$ cat src/rtl/mole_pkg.sv
// Shared state type, default LFSR constants and a width helper for the mole scheduler.
package mole_pkg;

  typedef enum logic [1:0] {
    ST_IDLE,
    ST_PICK,
    ST_UP,
    ST_GAP
  } state_t;

  localparam logic [15:0] DEF_TAPS = 16'hB400;
  localparam logic [15:0] DEF_SEED = 16'hACE1;

  // Index width for n holes; never below 1 so a 2-hole build still has a bit.
  function automatic int clog2(input int n);
    int w;
    w = 1;
    while ((1 << w) < n) w++;
    return w;
  endfunction

endpackage

$ cat src/rtl/mole_lfsr.sv
// Free-running Galois LFSR (right shift, XOR taps when a 1 falls out).
// A zero seed would lock the register at zero, so it is replaced by 1.
module mole_lfsr
  import mole_pkg::*;
#(
  parameter int                LFSR_W = 16,
  parameter logic [LFSR_W-1:0] TAPS   = LFSR_W'(DEF_TAPS),
  parameter logic [LFSR_W-1:0] SEED   = LFSR_W'(DEF_SEED)
) (
  input  logic              i_clk,
  input  logic              i_rst,
  output logic [LFSR_W-1:0] o_value
);

  localparam logic [LFSR_W-1:0] INIT = (SEED == '0) ? LFSR_W'(1) : SEED;

  logic [LFSR_W-1:0] r_lfsr;

  always_ff @(posedge i_clk or posedge i_rst) begin
    if (i_rst) r_lfsr <= INIT;
    else       r_lfsr <= (r_lfsr >> 1) ^ (r_lfsr[0] ? TAPS : '0);
  end

  assign o_value = r_lfsr;

endmodule

$ cat src/rtl/mole_scheduler.sv
// Whak-a-Mole hole selector: random one-hot mole, timed up/gap windows, hit scoring.
// Optional MOLE_NO_REPEAT_EN: never light the same hole twice in a row within one game.
//   state | meaning
//   IDLE  | game stopped, outputs dark, score held
//   PICK  | one cycle, choose hole from LFSR and load up timer
//   UP    | mole lit, waiting for hit or timeout
//   GAP   | dark interval before the next pick
module mole_scheduler
  import mole_pkg::*;
#(
  parameter int                N_HOLES = 4,
  parameter int                LFSR_W  = 16,
  parameter logic [LFSR_W-1:0] TAPS    = LFSR_W'(DEF_TAPS),
  parameter logic [LFSR_W-1:0] SEED    = LFSR_W'(DEF_SEED),
  parameter int                TIMER_W = 8,
  parameter int                SCORE_W = 8
) (
  input  logic               i_clk,
  input  logic               i_rst,
  input  logic               i_start,
  input  logic [TIMER_W-1:0] i_up_cycles,
  input  logic [TIMER_W-1:0] i_gap_cycles,
  input  logic [N_HOLES-1:0] i_hit_in,
  output logic [N_HOLES-1:0] o_mole_out,
  output logic               o_hit_pulse,
  output logic               o_miss_pulse,
  output logic [SCORE_W-1:0] o_score,
  output logic               o_busy
);

  localparam int                 IDX_W  = clog2(N_HOLES);
  localparam logic [IDX_W:0]     N_WIDE = (IDX_W+1)'(N_HOLES);
  localparam logic [N_HOLES-1:0] HOT0   = {{(N_HOLES-1){1'b0}}, 1'b1};

  state_t             r_state, w_state_nxt;
  logic [TIMER_W-1:0] r_timer, w_timer_nxt;
  logic [IDX_W-1:0]   r_cur_idx, w_cur_idx_nxt;
  logic [N_HOLES-1:0] r_mole_out, w_mole_nxt;
  logic [N_HOLES-1:0] r_hit_prev, w_press;
  logic               r_hit_pulse, w_hit_nxt;
  logic               r_miss_pulse, w_miss_nxt;
  logic [SCORE_W-1:0] r_score, w_score_nxt;
  logic [LFSR_W-1:0]  w_lfsr;
  logic [IDX_W:0]     w_raw, w_wrap;
  logic [IDX_W-1:0]   w_idx;
  logic [TIMER_W-1:0] w_up_load, w_gap_load;
  logic               w_unused;

  mole_lfsr #(
    .LFSR_W(LFSR_W),
    .TAPS  (TAPS),
    .SEED  (SEED)
  ) u_lfsr (
    .i_clk  (i_clk),
    .i_rst  (i_rst),
    .o_value(w_lfsr)
  );

  assign w_press    = i_hit_in & ~r_hit_prev;
  assign w_up_load  = (i_up_cycles  == '0) ? TIMER_W'(1) : i_up_cycles;
  assign w_gap_load = (i_gap_cycles == '0) ? TIMER_W'(1) : i_gap_cycles;

  // Raw index can exceed N_HOLES-1 by less than N_HOLES, so one subtract folds it back.
  assign w_raw    = {1'b0, w_lfsr[IDX_W-1:0]};
  assign w_wrap   = (w_raw >= N_WIDE) ? (w_raw - N_WIDE) : w_raw;
  assign w_unused = ^{w_lfsr[LFSR_W-1:IDX_W], w_wrap[IDX_W]};

`ifdef MOLE_NO_REPEAT_EN
  localparam logic [IDX_W-1:0] LAST_IDX = IDX_W'(N_HOLES - 1);
  logic r_prev_valid;

  always_ff @(posedge i_clk or posedge i_rst) begin
    if (i_rst)                   r_prev_valid <= 1'b0;
    else if (r_state == ST_IDLE) r_prev_valid <= 1'b0;
    else if (r_state == ST_PICK) r_prev_valid <= 1'b1;
  end

  always_comb begin
    w_idx = w_wrap[IDX_W-1:0];
    if (r_prev_valid && (w_idx == r_cur_idx))
      w_idx = (w_idx == LAST_IDX) ? '0 : w_idx + 1'b1;
  end
`else
  always_comb begin
    w_idx = w_wrap[IDX_W-1:0];
  end
`endif

  always_comb begin
    w_state_nxt   = r_state;
    w_timer_nxt   = r_timer;
    w_cur_idx_nxt = r_cur_idx;
    w_mole_nxt    = r_mole_out;
    w_score_nxt   = r_score;
    w_hit_nxt     = 1'b0;
    w_miss_nxt    = 1'b0;
    if (r_state == ST_IDLE) begin
      w_mole_nxt = '0;
      if (i_start) begin
        w_state_nxt = ST_PICK;
        w_score_nxt = '0;
      end
    end else if (!i_start) begin
      w_state_nxt = ST_IDLE;
      w_mole_nxt  = '0;
    end else begin
      case (r_state)
        ST_PICK: begin
          w_cur_idx_nxt = w_idx;
          w_mole_nxt    = HOT0 << w_idx;
          w_timer_nxt   = w_up_load;
          w_state_nxt   = ST_UP;
        end
        ST_UP: begin
          // A hit wins over a timeout landing on the same cycle.
          if (w_press[r_cur_idx]) begin
            w_hit_nxt   = 1'b1;
            w_score_nxt = (r_score == '1) ? r_score : r_score + 1'b1;
            w_mole_nxt  = '0;
            w_timer_nxt = w_gap_load;
            w_state_nxt = ST_GAP;
          end else if (r_timer <= TIMER_W'(1)) begin
            w_miss_nxt  = 1'b1;
            w_mole_nxt  = '0;
            w_timer_nxt = w_gap_load;
            w_state_nxt = ST_GAP;
          end else begin
            w_timer_nxt = r_timer - 1'b1;
          end
        end
        ST_GAP: begin
          if (r_timer <= TIMER_W'(1)) w_state_nxt = ST_PICK;
          else                        w_timer_nxt = r_timer - 1'b1;
        end
        default: w_state_nxt = ST_IDLE;
      endcase
    end
  end

  always_ff @(posedge i_clk or posedge i_rst) begin
    if (i_rst) begin
      r_state      <= ST_IDLE;
      r_timer      <= '0;
      r_cur_idx    <= '0;
      r_mole_out   <= '0;
      r_hit_pulse  <= 1'b0;
      r_miss_pulse <= 1'b0;
      r_score      <= '0;
      r_hit_prev   <= '0;
    end else begin
      r_state      <= w_state_nxt;
      r_timer      <= w_timer_nxt;
      r_cur_idx    <= w_cur_idx_nxt;
      r_mole_out   <= w_mole_nxt;
      r_hit_pulse  <= w_hit_nxt;
      r_miss_pulse <= w_miss_nxt;
      r_score      <= w_score_nxt;
      r_hit_prev   <= i_hit_in;
    end
  end

  assign o_mole_out   = r_mole_out;
  assign o_hit_pulse  = r_hit_pulse;
  assign o_miss_pulse = r_miss_pulse;
  assign o_score      = r_score;
  assign o_busy       = (r_state != ST_IDLE);

endmodule

$ cat config.mk
export PLATFORM = asap7
export DESIGN_NAME = mole_scheduler
export DESIGN_NICKNAME = d
export VERILOG_FILES = /design/src/rtl/mole_pkg.sv /design/src/rtl/mole_lfsr.sv /design/src/rtl/mole_scheduler.sv
export SDC_FILE = /design/constraint.sdc
export NUM_CORES = 1
export LEC_CHECK = 0
export BUFFER_PORTS_ARGS = -buffer_cell BUFx2_ASAP7_75t_R
export CAP_MARGIN = 20
export CORE_ASPECT_RATIO = 1.4
export CORE_MARGIN = 1
export CORE_UTILIZATION = 40
export CORNER = BC
export CTS_CLUSTER_DIAMETER = 30
export CTS_CLUSTER_SIZE = 20
export DETAILED_ROUTE_END_ITERATION = 7
export PLACE_DENSITY = 0.64
export SYNTH_ARGS = -nofsm -noshare
export SYNTH_HDL_FRONTEND = slang
export SYNTH_SLANG_ARGS = --single-unit
export TNS_END_PERCENT = 20
$ cat constraint.sdc
# times in ps, capacitances in fF
create_clock -name i_clk -period 185 [get_ports i_clk]
set_clock_uncertainty 15 [all_clocks]
set_input_delay 9.25 -clock i_clk [delete_from_list [all_inputs] [get_ports i_clk]]
set_output_delay 9.25 -clock i_clk [all_outputs]
set_load 0.5 [all_outputs]
# ---- Word level (Yosys, flattened, before mapping)
# Cells that the tools add are included.
dict set report totals {
  regBits 46
  input_bits 23
  out_inout_bits 15
  elab_cells 79
}
dict set report classes {
  add_sub_neg 3
  order_cmp 3
  n_eq_ne 10
  n_shift 1
  mux 37
  n_bitwise 4
  reduce_logical 12
}
# cell count
set ops {}
lappend ops {{two-way mux 8 bit} 11}
lappend ops {{one-hot mux 8 bit (3 select lines)} 1}
lappend ops {{zero test 8 bit} 2}
lappend ops {{two-way mux 16 bit} 1}
lappend ops {{two-way mux 4 bit} 4}
lappend ops {{bitwise XOR 15 x 16 -> 16 bit} 1}
lappend ops {{two-way mux 2 bit} 7}
lappend ops {{two-way mux 1 bit} 10}
lappend ops {{adder 8 x 1 -> 8 bit (second input constant)} 1}
lappend ops {{equality test 8 bit (second input constant)} 1}
lappend ops {{less-or-equal comparator 8 x 1 -> 1 bit (second input constant)} 1}
lappend ops {{one-hot mux 4 bit (2 select lines)} 1}
lappend ops {{AND reduction 4 bit} 2}
lappend ops {{subtractor 8 x 1 -> 8 bit (second input constant)} 1}
lappend ops {{inequality test 2 bit (second input constant)} 3}
lappend ops {{one-hot mux 2 bit (3 select lines)} 1}
lappend ops {{AND reduction 3 bit} 2}
lappend ops {{nonzero test 2 bit} 3}
lappend ops {{inequality test 5 bit (second input constant)} 1}
lappend ops {{AND 4 bit} 1}
lappend ops {{equality test 2 bit (second input constant)} 2}
lappend ops {{inequality test 4 x 1 -> 1 bit (second input constant)} 1}
lappend ops {{inequality test 4 bit (second input constant)} 1}
lappend ops {{inverter 4 bit} 1}
lappend ops {{other kinds (10)} 10}

# ---- Longest topological paths before layout
# Gate-level depths: netlist (run 1).
dict set report depth {
  depth_word 8
  depth_mapped 7
  ltp_nobuf 5
}

# ---- By module
# Synthesis (run 1) repeated with hierarchy kept, for this count alone.
dict set report hier_totals {
  hier_cells 251
  area_unflattened_um2 36.975
}
# mod n_inst cells_per_inst area_each_um2 seq_area_each_um2
set by_module_without_submodules {}
lappend by_module_without_submodules {mole_scheduler 1 214 29.597 11.372}
lappend by_module_without_submodules {mole_lfsr 1 37 7.377 6.065}

# ---- Worst setup path after synthesis (run 1)
# OpenSTA, ideal clock, no wires.
dict set report synth_timing {
  path_type {flip-flop to flip-flop}
  start {register r_score[0], in the netlist o_score[0]}
  end {register r_score[3], in the netlist o_score[3]}
  setup_ps 14.7
  arrival_ps 175.7
  required_ps 155.3
  setup_slack_ps -20.4
  stages_incl_launch_ff 7
  n_path_buf 1
  synth_period_minus_slack_ps 205.4
  path_cell_list {DFFASRHQNx1 OR3x1 OR4x1 OA31x2 BUFx6f OAI21x1 AO211x2}
}
dict set report synth_between {
  elab_chain_cells 6
  word_cells_on_any_way 9
  classes_between {1 x add/sub; 2 x eq/ne; 5 x mux; 1 x reduce/logical}
}
# element line
set synth_lines {}
lappend synth_lines {{start, declared} mole_scheduler.sv:42} ;# logic [SCORE_W-1:0] r_score, w_score_nxt;
lappend synth_lines {{start signal, assigned} mole_scheduler.sv:157} ;# r_score <= w_score_nxt;
lappend synth_lines {{adder 8 x 1 -> 8 bit} mole_scheduler.sv:118} ;# w_score_nxt = (r_score == '1) ? r_score : r_score + 1'b1;
lappend synth_lines {{two-way mux 8 bit} mole_scheduler.sv:118}
lappend synth_lines {{two-way mux 8 bit} mole_scheduler.sv:116} ;# if (w_press[r_cur_idx]) begin
lappend synth_lines {{two-way mux 8 bit} mole_scheduler.sv:107} ;# case (r_state)
lappend synth_lines {{two-way mux 8 bit} mole_scheduler.sv:103} ;# end else if (!i_start) begin
lappend synth_lines {{two-way mux 8 bit} mole_scheduler.sv:97} ;# if (r_state == ST_IDLE) begin
# Several ways; a longest one is shown, not always the timed one. The select of a mux whose other input is x is not followed.
# A chain may end at the register's enable or synchronous reset.

# ---- Final worst setup path (run 1)
dict set report layout_timing {
  start {register r_cur_idx[1]}
  end {register r_score[5], in the netlist o_score[5]}
}
dict set report layout_between {
  elab_chain_cells 4
}
# element line
set layout_lines {}
lappend layout_lines {{start, declared} mole_scheduler.sv:37} ;# logic [IDX_W-1:0] r_cur_idx, w_cur_idx_nxt;
lappend layout_lines {{start signal, assigned} mole_scheduler.sv:153} ;# r_cur_idx <= w_cur_idx_nxt;
lappend layout_lines {{binary-select mux 1 bit (select 2 bit)} mole_scheduler.sv:116}
lappend layout_lines {{two-way mux 1 bit (not written as such)} mole_scheduler.sv:116}
lappend layout_lines {{nonzero test 2 bit (no source line)} --}
lappend layout_lines {{AND reduction 4 bit (no source line)} --}
# Every way passes these cells. The select of a mux whose other input is x is not followed.

==> flow_metrics.py, run 1 <==
metrics = {
    "timing": {
        "rsz0062_at_grt": "yes",
        "slew_viol_final": 0,
        "relSlewSlack_pct": 78.46,
        "hold_viol": 0,
        "finalCritPeriodShare_pct": 109.8,
        "worst_slew_pin_slew_ps": 68.92,
        "layout_min_cycle_time_ps": 203.2,
        "setup-violations-final": 20,
        "fmax_mhz": 4921,
        "hold_slack_ps": 4.624,
        "setup_slack_ps": -18.19,
    },
    "placement": {
        "dp_hpwl_um": 599.2,
        "placedCellCount": 448,
        "gp_congestion": 0.5634,
        "io_buffer_count": 37,
        "pre_cts_slack_ps": -21.21,
        "placed_area_um2": 46.98,
    },
    "drt": {
        "drc": 0,
        "viasPerCell": 5.807,
        "num_vias": 2973,
        "firstDrtPassIters": 4,
        "drt-initial-drc-count": 77,
        "routedWlPerCell_um": 1.584,
        "wirelength_um": 811,
        "postRouteAntennaNets": 0,
    },
    "power_and_ir_drop": {
        "pwr-share-comb_pct": 47.8,
        "p_int_w": 0.0007032,
        "leakage_nw": 25.82,
        "power_frac_clock_pct": 21.0,
        "p_switching_w": 0.0004284,
        "power_frac_seq_pct": 31.2,
        "vdd_ir_drop_max_uv": 5525,
        "power.density_nw_per_um2": 21690,
        "switching_share_pct": 37.86,
    },
    "logic_synthesis": {
        "synth_largest_area_cell": "DFFASRHQNx1",
        "synth-seq-area-share_pct": 46.46,
        "ys_types": 38,
        "syn_inst": 255,
        "syn_area_per_cell_um2": 0.1472,
        "netlist.area_leader.share_pct": 46.46,
        "synth_warnings": 1,
        "async_flop_share_pct": 100.0,
        "synth_ff_type": "DFFASRHQNx1",
        "synthTopCellsByArea": "DFFASRHQNx1, INVx1, OA211x2",
        "syn_area_um2": 37.53,
        "ys_ff_latch": 46,
    },
    "clock_network": {
        "worst_skew_pair.late_latency_ps": 44,
        "clk_path_buf_depth": 2,
        "clock-sinks": 46,
        "clk_pin_slew_ps": 20,
        "htreeDepth": 2,
        "cts_tree": "built",
        "cts_buffers": 5,
        "cts_root_buffer": "BUFx4",
    },
    "final_layout": {
        "design_area_um2": 52.18,
        "fin_util_pct": 56.43,
        "antennaDiodeCount": 0,
        "area.growth.synth_to_final_pct": 39.04,
        "fin_cells": 512,
        "final_nets": 450,
        "final_layout_size_suffix_gt1_share_pct": 46.50,
    },
    "global_routing": {
        "grt_overflow_total": 0,
        "grt_max_degree": 47,
        "grt_pass1_vias": 3000,
        "gr-usage-all-layers_pct": 7.850,
        "grt_pass1_wl_um": 1352,
    },
    "critical_path": {
        "worstSetupStartpointType": "register",
        "cp_num_buf_inv": 0,
        "cp_slowest_stage_delay_ps": 51,
        "critical_path_class": "reg -> reg",
        "cpMaxStageDelayCell": "DFFASRHQNx1",
        "crit_family": "compound AO/OA/AOI/OAI gates",
        "crit_chain": "AND4x1 -> AO31x2 -> OA31x2 -> AND5x1 -> AO221x1",
        "cp_max_fo": 6,
        "worstPathArrival_ps": 221,
        "end_kind": "register",
        "cp.required_ps": 203,
    },
    "floorplan": {
        "die_h_um": 13.46,
        "placementRows": 42,
        "io_pins": 38,
        "core-area_um2": 92.47,
        "die_area_um2": 137.1,
        "start_util_pct": 40.59,
        "die_w_um": 10.19,
    },
    "flow_run": {
        "max-cap-violations": 0,
    },
    "outcome": {
        "failed_checks": "negative setup slack",
        "outcome": "finished with violations",
    },
    "min_path": {
        "hold_path_class": "in -> async",
    },
}
==> metal layers <==
layer / routed length, um / vias up / track usage, %
M1: - / 1189 / -
M2: 260 / 1641 / 14.48
M3: 463 / 124 / 18.26
M4: 62 / 19 / 2.166
M5: 25 / 0 / 2.905
M6: 0 / 0 / 0
M7: 0 / - / 0
==> Yosys cell counts (2+ instances only) <==
cell type and count:
OA21x2 9, AO21x1 8, BUFx3 2, AND3x1 14
INVx1 46, OR4x1 5, AOI221x1 3, AO31x2 2
AND5x1 2, AOI22x1 3, BUFx6f 5, AO21x2 3
AND4x1 6, OR3x1 8, OR2x2 3, AND2x2 8
AND2x4 2, DFFASRHQNx1 46, BUFx2 6, NAND3x1 2
AO32x1 3, OAI21x1 9, AND4x2 4, NOR2x1 6
AO221x1 8, XOR2x2 3, OA211x2 16, NAND2x1 13
==> worst min-delay path, cell delays in order <==
cell and delay [ps]:
BUFx2 10, BUFx2 12, BUFx2 12, INVx1 5
BUFx2 12, BUFx6f 23
==> metrics by stage <==
step | TNS, ps | total power [W]
2_1_floorplan | -299.1 | 0.0007162
3_3_place_gp | -206.2 | 0.0008637
3_5_place_dp | -232.7 | 0.0008652
4_1_cts | -271.3 | 0.001132
5_1_grt | -370.9 | 0.001170
6_report | -281.3 | 0.001132
==> layout by cell type, fill, tap and decap left out, drive strengths merged, types with 10 or more instances in the layout <==
cell type / count
AND2: 10
AND3: 14
AND4: 10
AO21: 11
BUF: 139
DFFASRHQN: 46
INV: 48
NAND2: 13
OA211: 16
TIEHI: 46
==> power by group through the flow <==
stage	clock network (W)	registers, W	logic (W)
2_1_floorplan	0	0.000386	0.000330
3_3_place_gp	0	0.000361	0.000503
3_5_place_dp	0	0.000361	0.000504
4_1_cts	0.000242	0.000353	0.000536
5_1_grt	0.000252	0.000356	0.000562
6_report	0.000237	0.000353	0.000541
==> registers in the layout, indices dropped and copies added, names as in the netlist <==
name            flops
r_state             2
o_score             8
u_lfsr.o_value     16
r_timer             8
r_cur_idx           2
o_mole_out          4
o_hit_pulse         1
r_hit_prev          4
o_miss_pulse        1
==> cells by family (layout without fill, tap and decap cells) <==
logic type / Yosys count / after routing / share of synthesized area, %
simple gates: 75 / 75 / 19.27
flops: 46 / 46 / 46.46
other cells: 1 / 46 / 0.1166
xor+xnor: 4 / 4 / 1.709
buf+inv: 60 / 187 / 9.091
compound gates: 69 / 70 / 23.35
==> worst paths after layout <==
path	cells past startpoint	start	endpoint	slack (ps)
max	5	r_cur_idx[1]$_DFFE_PP0P_	o_score[5]$_DFFE_PP0P_	-18
min	6	i_rst	u_lfsr.o_value[2]$_DFF_PP0_	5
max reg2reg	5	r_cur_idx[1]$_DFFE_PP0P_	o_score[5]$_DFFE_PP0P_	-18
min reg2reg	1	u_lfsr.o_value[10]$_DFF_PP1_	u_lfsr.o_value[9]$_DFF_PP0_	14
max in group asynchronous	6	i_rst	u_lfsr.o_value[6]$_DFF_PP1_	111
min in group i_clk	6	i_up_cycles[6]	r_timer[6]$_DFFE_PP0P_	5
==> area by class of cell <==
| type | count | area, um2 |
|---|---|---|
| timing repair buffer | 132 | 10.38 |
| tap | 84 | 2.449 |
| fill | 503 | 40.28 |
| multi-input combinational | 149 | 16.91 |
| clock inverter | 1 | 0.1021 |
| clock buffer | 7 | 0.8165 |
| tie | 46 | 2.012 |
| inverter | 47 | 2.070 |
| sequential | 46 | 17.44 |
==> repair_timing <==
action                                 in CTS  in global routing
resized for setup                           0                  1
setup endpoints to repair                  20                 22
hold buffers                               55                  0
endpoints found under the hold margin      62                  0
cloned                                      1                  0
setup buffers                               0                  0
pin swaps                                  10                  2
No activity file was read; power rests on OpenSTA's default activity.
==> run 2: changes to the inputs <==
Settings changed: SETUP_SLACK_MARGIN from default to 20.0.
==> run 2 against run 1 <==
Largest power group unchanged. Die area is the same. Critical endpoint unchanged. Clock-buffer cell count is the same. The run still ends with negative setup slack unresolved. Via count shrank 0.57%.
==> flow_metrics.py, run 2 (same netlist as run 1, synthesis figures left out) <==
metrics = {
    "outcome": {
        "outcome": "finished with violations",
        "failed_checks": "negative setup slack",
    },
    "critical_path": {
        "cpMaxStageDelayCell": "DFFASRHQNx1",
        "worstSetupStartpointType": "register",
        "crit_chain": "AND4x1 -> AO31x2 -> OA31x2 -> AND5x1 -> AO221x1",
        "timing.reg2reg.setup_slack_ps": -18,
        "cp_max_fo": 6,
        "worstPathArrival_ps": 221,
        "cp.required_ps": 203,
        "critical_path_class": "reg -> reg",
        "cp_slowest_stage_delay_ps": 51,
        "end_kind": "register",
    },
    "floorplan": {
        "die_w_um": 10.19,
        "die_area_um2": 137.1,
        "die_h_um": 13.46,
        "placementRows": 42,
        "core-area_um2": 92.47,
        "io_pins": 38,
        "start_util_pct": 40.59,
    },
    "placement": {
        "gp_congestion": 0.5634,
        "dp_hpwl_um": 599.2,
        "pre_cts_slack_ps": -21.21,
        "io_buffer_count": 37,
    },
    "power_and_ir_drop": {
        "vdd_ir_drop_max_uv": 5530,
        "power.density_nw_per_um2": 21680,
        "leakage_nw": 26.50,
    },
    "global_routing": {
        "grt_max_degree": 47,
        "grt_overflow_total": 0,
        "gr-usage-all-layers_pct": 7.839,
        "grt_pass1_vias": 2995,
        "grt_pass1_wl_um": 1352,
    },
    "min_path": {
        "hold_path_class": "in -> async",
    },
    "drt": {
        "route.m4.wl_um": 57,
        "routedWlPerCell_um": 1.572,
        "viasPerCell": 5.773,
        "postRouteAntennaNets": 0,
        "drc": 0,
        "wirelength_um": 805,
        "routed-wl-m3_um": 454,
        "drt-m2-wl_um": 268,
        "firstDrtPassIters": 3,
        "drt-initial-drc-count": 75,
        "num_vias": 2956,
    },
    "clock_network": {
        "clk_pin_slew_ps": 20,
        "htreeDepth": 2,
        "clock-sinks": 46,
        "clk_path_buf_depth": 2,
        "cts_root_buffer": "BUFx4",
        "worst_skew_pair.late_latency_ps": 43,
        "cts_tree": "built",
        "cts_setup_buffers": 0,
        "cts_buffers": 5,
    },
    "final_layout": {
        "final_nets": 450,
        "final_layout_size_suffix_gt1_share_pct": 48.36,
        "final_common_cell": "BUFx2",
        "largest_reg_flops": 16,
        "area.growth.synth_to_final_pct": 40.29,
        "antennaDiodeCount": 0,
        "n_fill_cell": 494,
        "final_cell_mix": "BUFx2, DFFASRHQNx1, TIEHIx1, INVx1, BUFx3",
    },
    "timing": {
        "hold_slack_ps": 4.603,
        "finalCritPeriodShare_pct": 109.8,
        "slew_viol_final": 0,
        "rsz0062_at_grt": "yes",
        "setup_slack_ps": -18.06,
        "setup-violations-final": 20,
        "hold_viol": 0,
        "layout_min_cycle_time_ps": 203.1,
        "worst_slew_pin_slew_ps": 69.28,
        "fmax_mhz": 4925,
        "relSlewSlack_pct": 78.35,
    },
    "flow_run": {
        "max-cap-violations": 0,
    },
}
-- run 2: cell count changes in the layout (fill, tap and decap cells not counted) --
cell    delta
AND2x2     -1
AND2x4     +1
AND3x1     -1
AND3x2     +1
AO21x1     -1
AO21x2     +1
BUFx2      -2
BUFx3      -3
BUFx4f     +1
BUFx6f     +4
INVx1      -5
INVx2      +5
OR3x1      -1
OR3x2      +1
-- run 2: final cells by class --
| type | count | area (um2) | area share [%] |
|---|---|---|---|
| flip-flops and latches | 46 | 17.44 | 33.12 |
| well taps | 84 | 2.449 | 4.652 |
| clock inverters | 1 | 0.1021 | 0.1939 |
| clock buffers | 7 | 0.8165 | 1.551 |
| tie cells | 46 | 2.012 | 3.822 |
| inverters | 47 | 2.143 | 4.071 |
| multi-input cells | 149 | 17.01 | 32.32 |
| repair buffers | 132 | 10.67 | 20.27 |
-- run 2: per-stage QoR --
stage / setup TNS (ps) / cell area, um2 / power (W) / cells / util [%]
final: -279.4 / 52.65 / 0.001141 / 512 / 56.94
after global routing: -369.5 / 52.65 / 0.001180 / 512 / 56.94
after CTS: -271.2 / 52.46 / 0.001142 / 512 / 56.73
after detailed placement: -232.7 / 46.98 / 0.0008652 / 448 / 50.80
after global placement: -206.2 / 46.98 / 0.0008637 / 448 / 50.80
after floorplan: -299.1 / 39.50 / 0.0007162 / 300 / -
-- run 2: worst paths after layout --
check / start / cells past startpoint / end
max in group asynchronous: i_rst / 6 / u_lfsr.o_value[6]$_DFF_PP1_
worst max register to register: r_cur_idx[1]$_DFFE_PP0P_ / 5 / o_score[5]$_DFFE_PP0P_
worst min register to register: u_lfsr.o_value[10]$_DFF_PP1_ / 1 / u_lfsr.o_value[9]$_DFF_PP0_
worst max-delay path: r_cur_idx[1]$_DFFE_PP0P_ / 5 / o_score[5]$_DFFE_PP0P_
min in group i_clk: i_up_cycles[6] / 6 / r_timer[6]$_DFFE_PP0P_
worst min-delay path: i_rst / 6 / u_lfsr.o_value[2]$_DFF_PP0_
-- run 2: worst max-delay path, delay by kind of cell (launching register included) --
family / cells / cell delay (ps)
AO/OA/AOI/OAI: 3 / 71
AND/OR/NAND/NOR: 2 / 54
flip-flops: 1 / 51
-- run 2: timing repair --
item	4_1_cts	5_1_grt
endpoints found under the hold margin	62	0
resized for setup	10	7
pin swaps	14	3
gates cloned	1	0
hold buffers	55	0
endpoints found under the setup margin	26	30
-- run 2: report_power, final --
part / internal, W / total [W] / switching [W] / leakage, nW
Combinational: 0.000278 / 0.000551 / 0.000273 / 20.9
Clock: 0.000113 / 0.000237 / 0.000124 / 0.734
Sequential: 0.000319 / 0.000353 / 0.0000346 / 4.89
-- run 2: metal layers --
metal  up-vias  track usage [%]  part of all wire (%)
M7           -                0                     0
M6           0                0                     0
M5           0            2.905                   3.1
M4          20            2.105                   7.1
M3         121            18.24                    56
M2        1626            14.50                    33
M1        1189                -                     -
==> run 3: changes to the inputs <==
Settings changed: CAP_MARGIN 20 to default, SKIP_CTS_REPAIR_TIMING from default to 1.
==> run 3 against run 2 <==
The flow still finishes with violations (negative setup slack). Wire length grew 0.87%. Cell area fell by 0.44%. Global-route usage decreased by 0.59 points. Sequential power hardly changed. Core utilization decreased by 0.25 points. Register-to-register slack lost 3 ps. Critical path type unchanged. Critical endpoint unchanged. Largest power group unchanged. Highest routed layer unchanged.
==> flow_metrics.py, run 3 (same netlist as run 1, synthesis figures left out) <==
metrics = {
    "drt": {
        "firstDrtPassIters": 2,
        "drc": 0,
        "postRouteAntennaNets": 0,
        "routed-wl-m3_um": 451,
        "routedWlPerCell_um": 1.592,
        "num_vias": 3063,
        "wirelength_um": 812,
        "viasPerCell": 6.006,
        "drt-initial-drc-count": 62,
        "route.m4.wl_um": 60,
        "drt-m2-wl_um": 272,
    },
    "critical_path": {
        "cp_max_fo": 6,
        "startpoint": "r_cur_idx[1]$_DFFE_PP0P_",
        "cp.required_ps": 202,
        "worstPathArrival_ps": 223,
        "critical_path_class": "reg -> reg",
        "end_kind": "register",
        "worstSetupStartpointType": "register",
        "worstReg2RegStart": "r_cur_idx[1]$_DFFE_PP0P_",
    },
    "outcome": {
        "failed_checks": "negative setup slack",
        "outcome": "finished with violations",
    },
    "floorplan": {
        "die_area_um2": 137.1,
        "die_h_um": 13.46,
        "core-area_um2": 92.47,
        "die_w_um": 10.19,
        "io_pins": 38,
        "placementRows": 42,
        "start_util_pct": 40.59,
    },
    "timing": {
        "relSlewSlack_pct": 75.21,
        "finalCritPeriodShare_pct": 111.1,
        "worst_slew_pin_slew_ps": 79.34,
        "slew_viol_final": 0,
        "setup-violations-final": 20,
        "rsz0062_at_grt": "yes",
        "hold_slack_ps": 0.3230,
        "layout_min_cycle_time_ps": 205.6,
        "fmax_mhz": 4864,
        "hold_viol": 0,
        "setup_slack_ps": -20.60,
    },
    "clock_network": {
        "htreeDepth": 2,
        "clock-sinks": 46,
        "cts_buffers": 5,
        "worst_skew_pair.late_latency_ps": 44,
        "cts_tree": "built",
        "cts_root_buffer": "BUFx4",
        "clk_pin_slew_ps": 20,
        "clk_path_buf_depth": 2,
    },
    "final_layout": {
        "largest_reg_flops": 16,
        "area.growth.synth_to_final_pct": 39.67,
        "final_common_cell": "BUFx2",
        "final_cell_mix": "BUFx2, DFFASRHQNx1, TIEHIx1, INVx1, BUFx3",
        "final_layout_size_suffix_gt1_share_pct": 47.65,
        "fin_cells": 510,
        "antennaDiodeCount": 0,
        "design_area_um2": 52.42,
        "final_nets": 448,
        "fin_util_pct": 56.69,
    },
    "global_routing": {
        "grt_max_degree": 47,
        "gr-usage-all-layers_pct": 7.247,
        "grt_pass1_wl_um": 1240,
        "grt_overflow_total": 0,
        "grt_pass1_vias": 2676,
    },
    "flow_run": {
        "max-cap-violations": 0,
    },
    "placement": {
        "placedCellCount": 448,
        "dp_hpwl_um": 599.2,
        "gp_congestion": 0.5634,
        "placed_area_um2": 46.98,
        "io_buffer_count": 37,
    },
    "min_path": {
        "hold_path_class": "in -> reg",
        "hold_start": "i_up_cycles[5]",
    },
    "power_and_ir_drop": {
        "power.density_nw_per_um2": 21720,
        "leakage_nw": 26.29,
        "vdd_ir_drop_max_uv": 5542,
        "total_power_w": 0.001138,
    },
}
## run 3: cell types whose count changed in the layout (fill, tap and decap cells not counted)
| cell | previous run | this run |
|---|---|---|
| BUFx2 | 91 | 89 |
| AND2x2 | 7 | 8 |
| AND2x4 | 3 | 2 |
| AND3x1 | 13 | 14 |
| AND3x2 | 1 | 0 |
| AO21x1 | 7 | 8 |
| AO21x2 | 4 | 3 |
## run 3: final timing paths
path / to / slack, ps / cells past startpoint
setup reg to reg: o_score[5]$_DFFE_PP0P_ / -21 / 5
hold reg to reg: u_lfsr.o_value[9]$_DFF_PP0_ / 14 / 1
setup / recovery: o_score[5]$_DFFE_PP0P_ / -21 / 5
min in group asynchronous: o_mole_out[1]$_DFFE_PP0P_ / 3 / 6
max in group asynchronous: u_lfsr.o_value[6]$_DFF_PP1_ / 110 / 6
hold / removal: r_timer[5]$_DFFE_PP0P_ / 0.3 / 5
## run 3: area by class of cell
| cell class | instances | area [um2] |
|---|---|---|
| sequential | 46 | 17.44 |
| tap | 84 | 2.449 |
| fill | 492 | 40.05 |
| timing repair buffer | 130 | 10.53 |
| tie | 46 | 2.012 |
| clock inverter | 1 | 0.1021 |
| multi-input combinational | 149 | 16.93 |
| inverter | 47 | 2.143 |
| clock buffer | 7 | 0.8165 |
## run 3: layer usage
layer	GRT usage (%)	vias to the layer above	share of wire (%)
M1	-	1185	-
M2	13.67	1701	33
M3	16.34	152	56
M4	2.166	25	7.4
M5	2.875	0	3.3
M6	0	0	0
M7	0	-	0
## run 3: through the flow
step,TNS [ps],setup WS (ps)
final,-292.6,-20.60
after global routing,-367.1,-24.34
after CTS,-297.2,-22.95
after detailed placement,-232.7,-21.21
after global placement,-206.2,-18.50
after floorplan,-299.1,-20.37
## run 3: worst max-delay path: stages (launching register included)
cell,delay (ps)
DFFASRHQNx1,51
AND4x1,25
AO31x2,25
OA31x2,31
AND5x1,31
AO221x1,16
## run 3: power by group
part	switching [W]	internal, W	total, W
logic	0.000272	0.000277	0.000548
registers	0.0000345	0.000319	0.000353
clock network	0.000124	0.000113	0.000237
total	0.000430	0.000708	0.00114
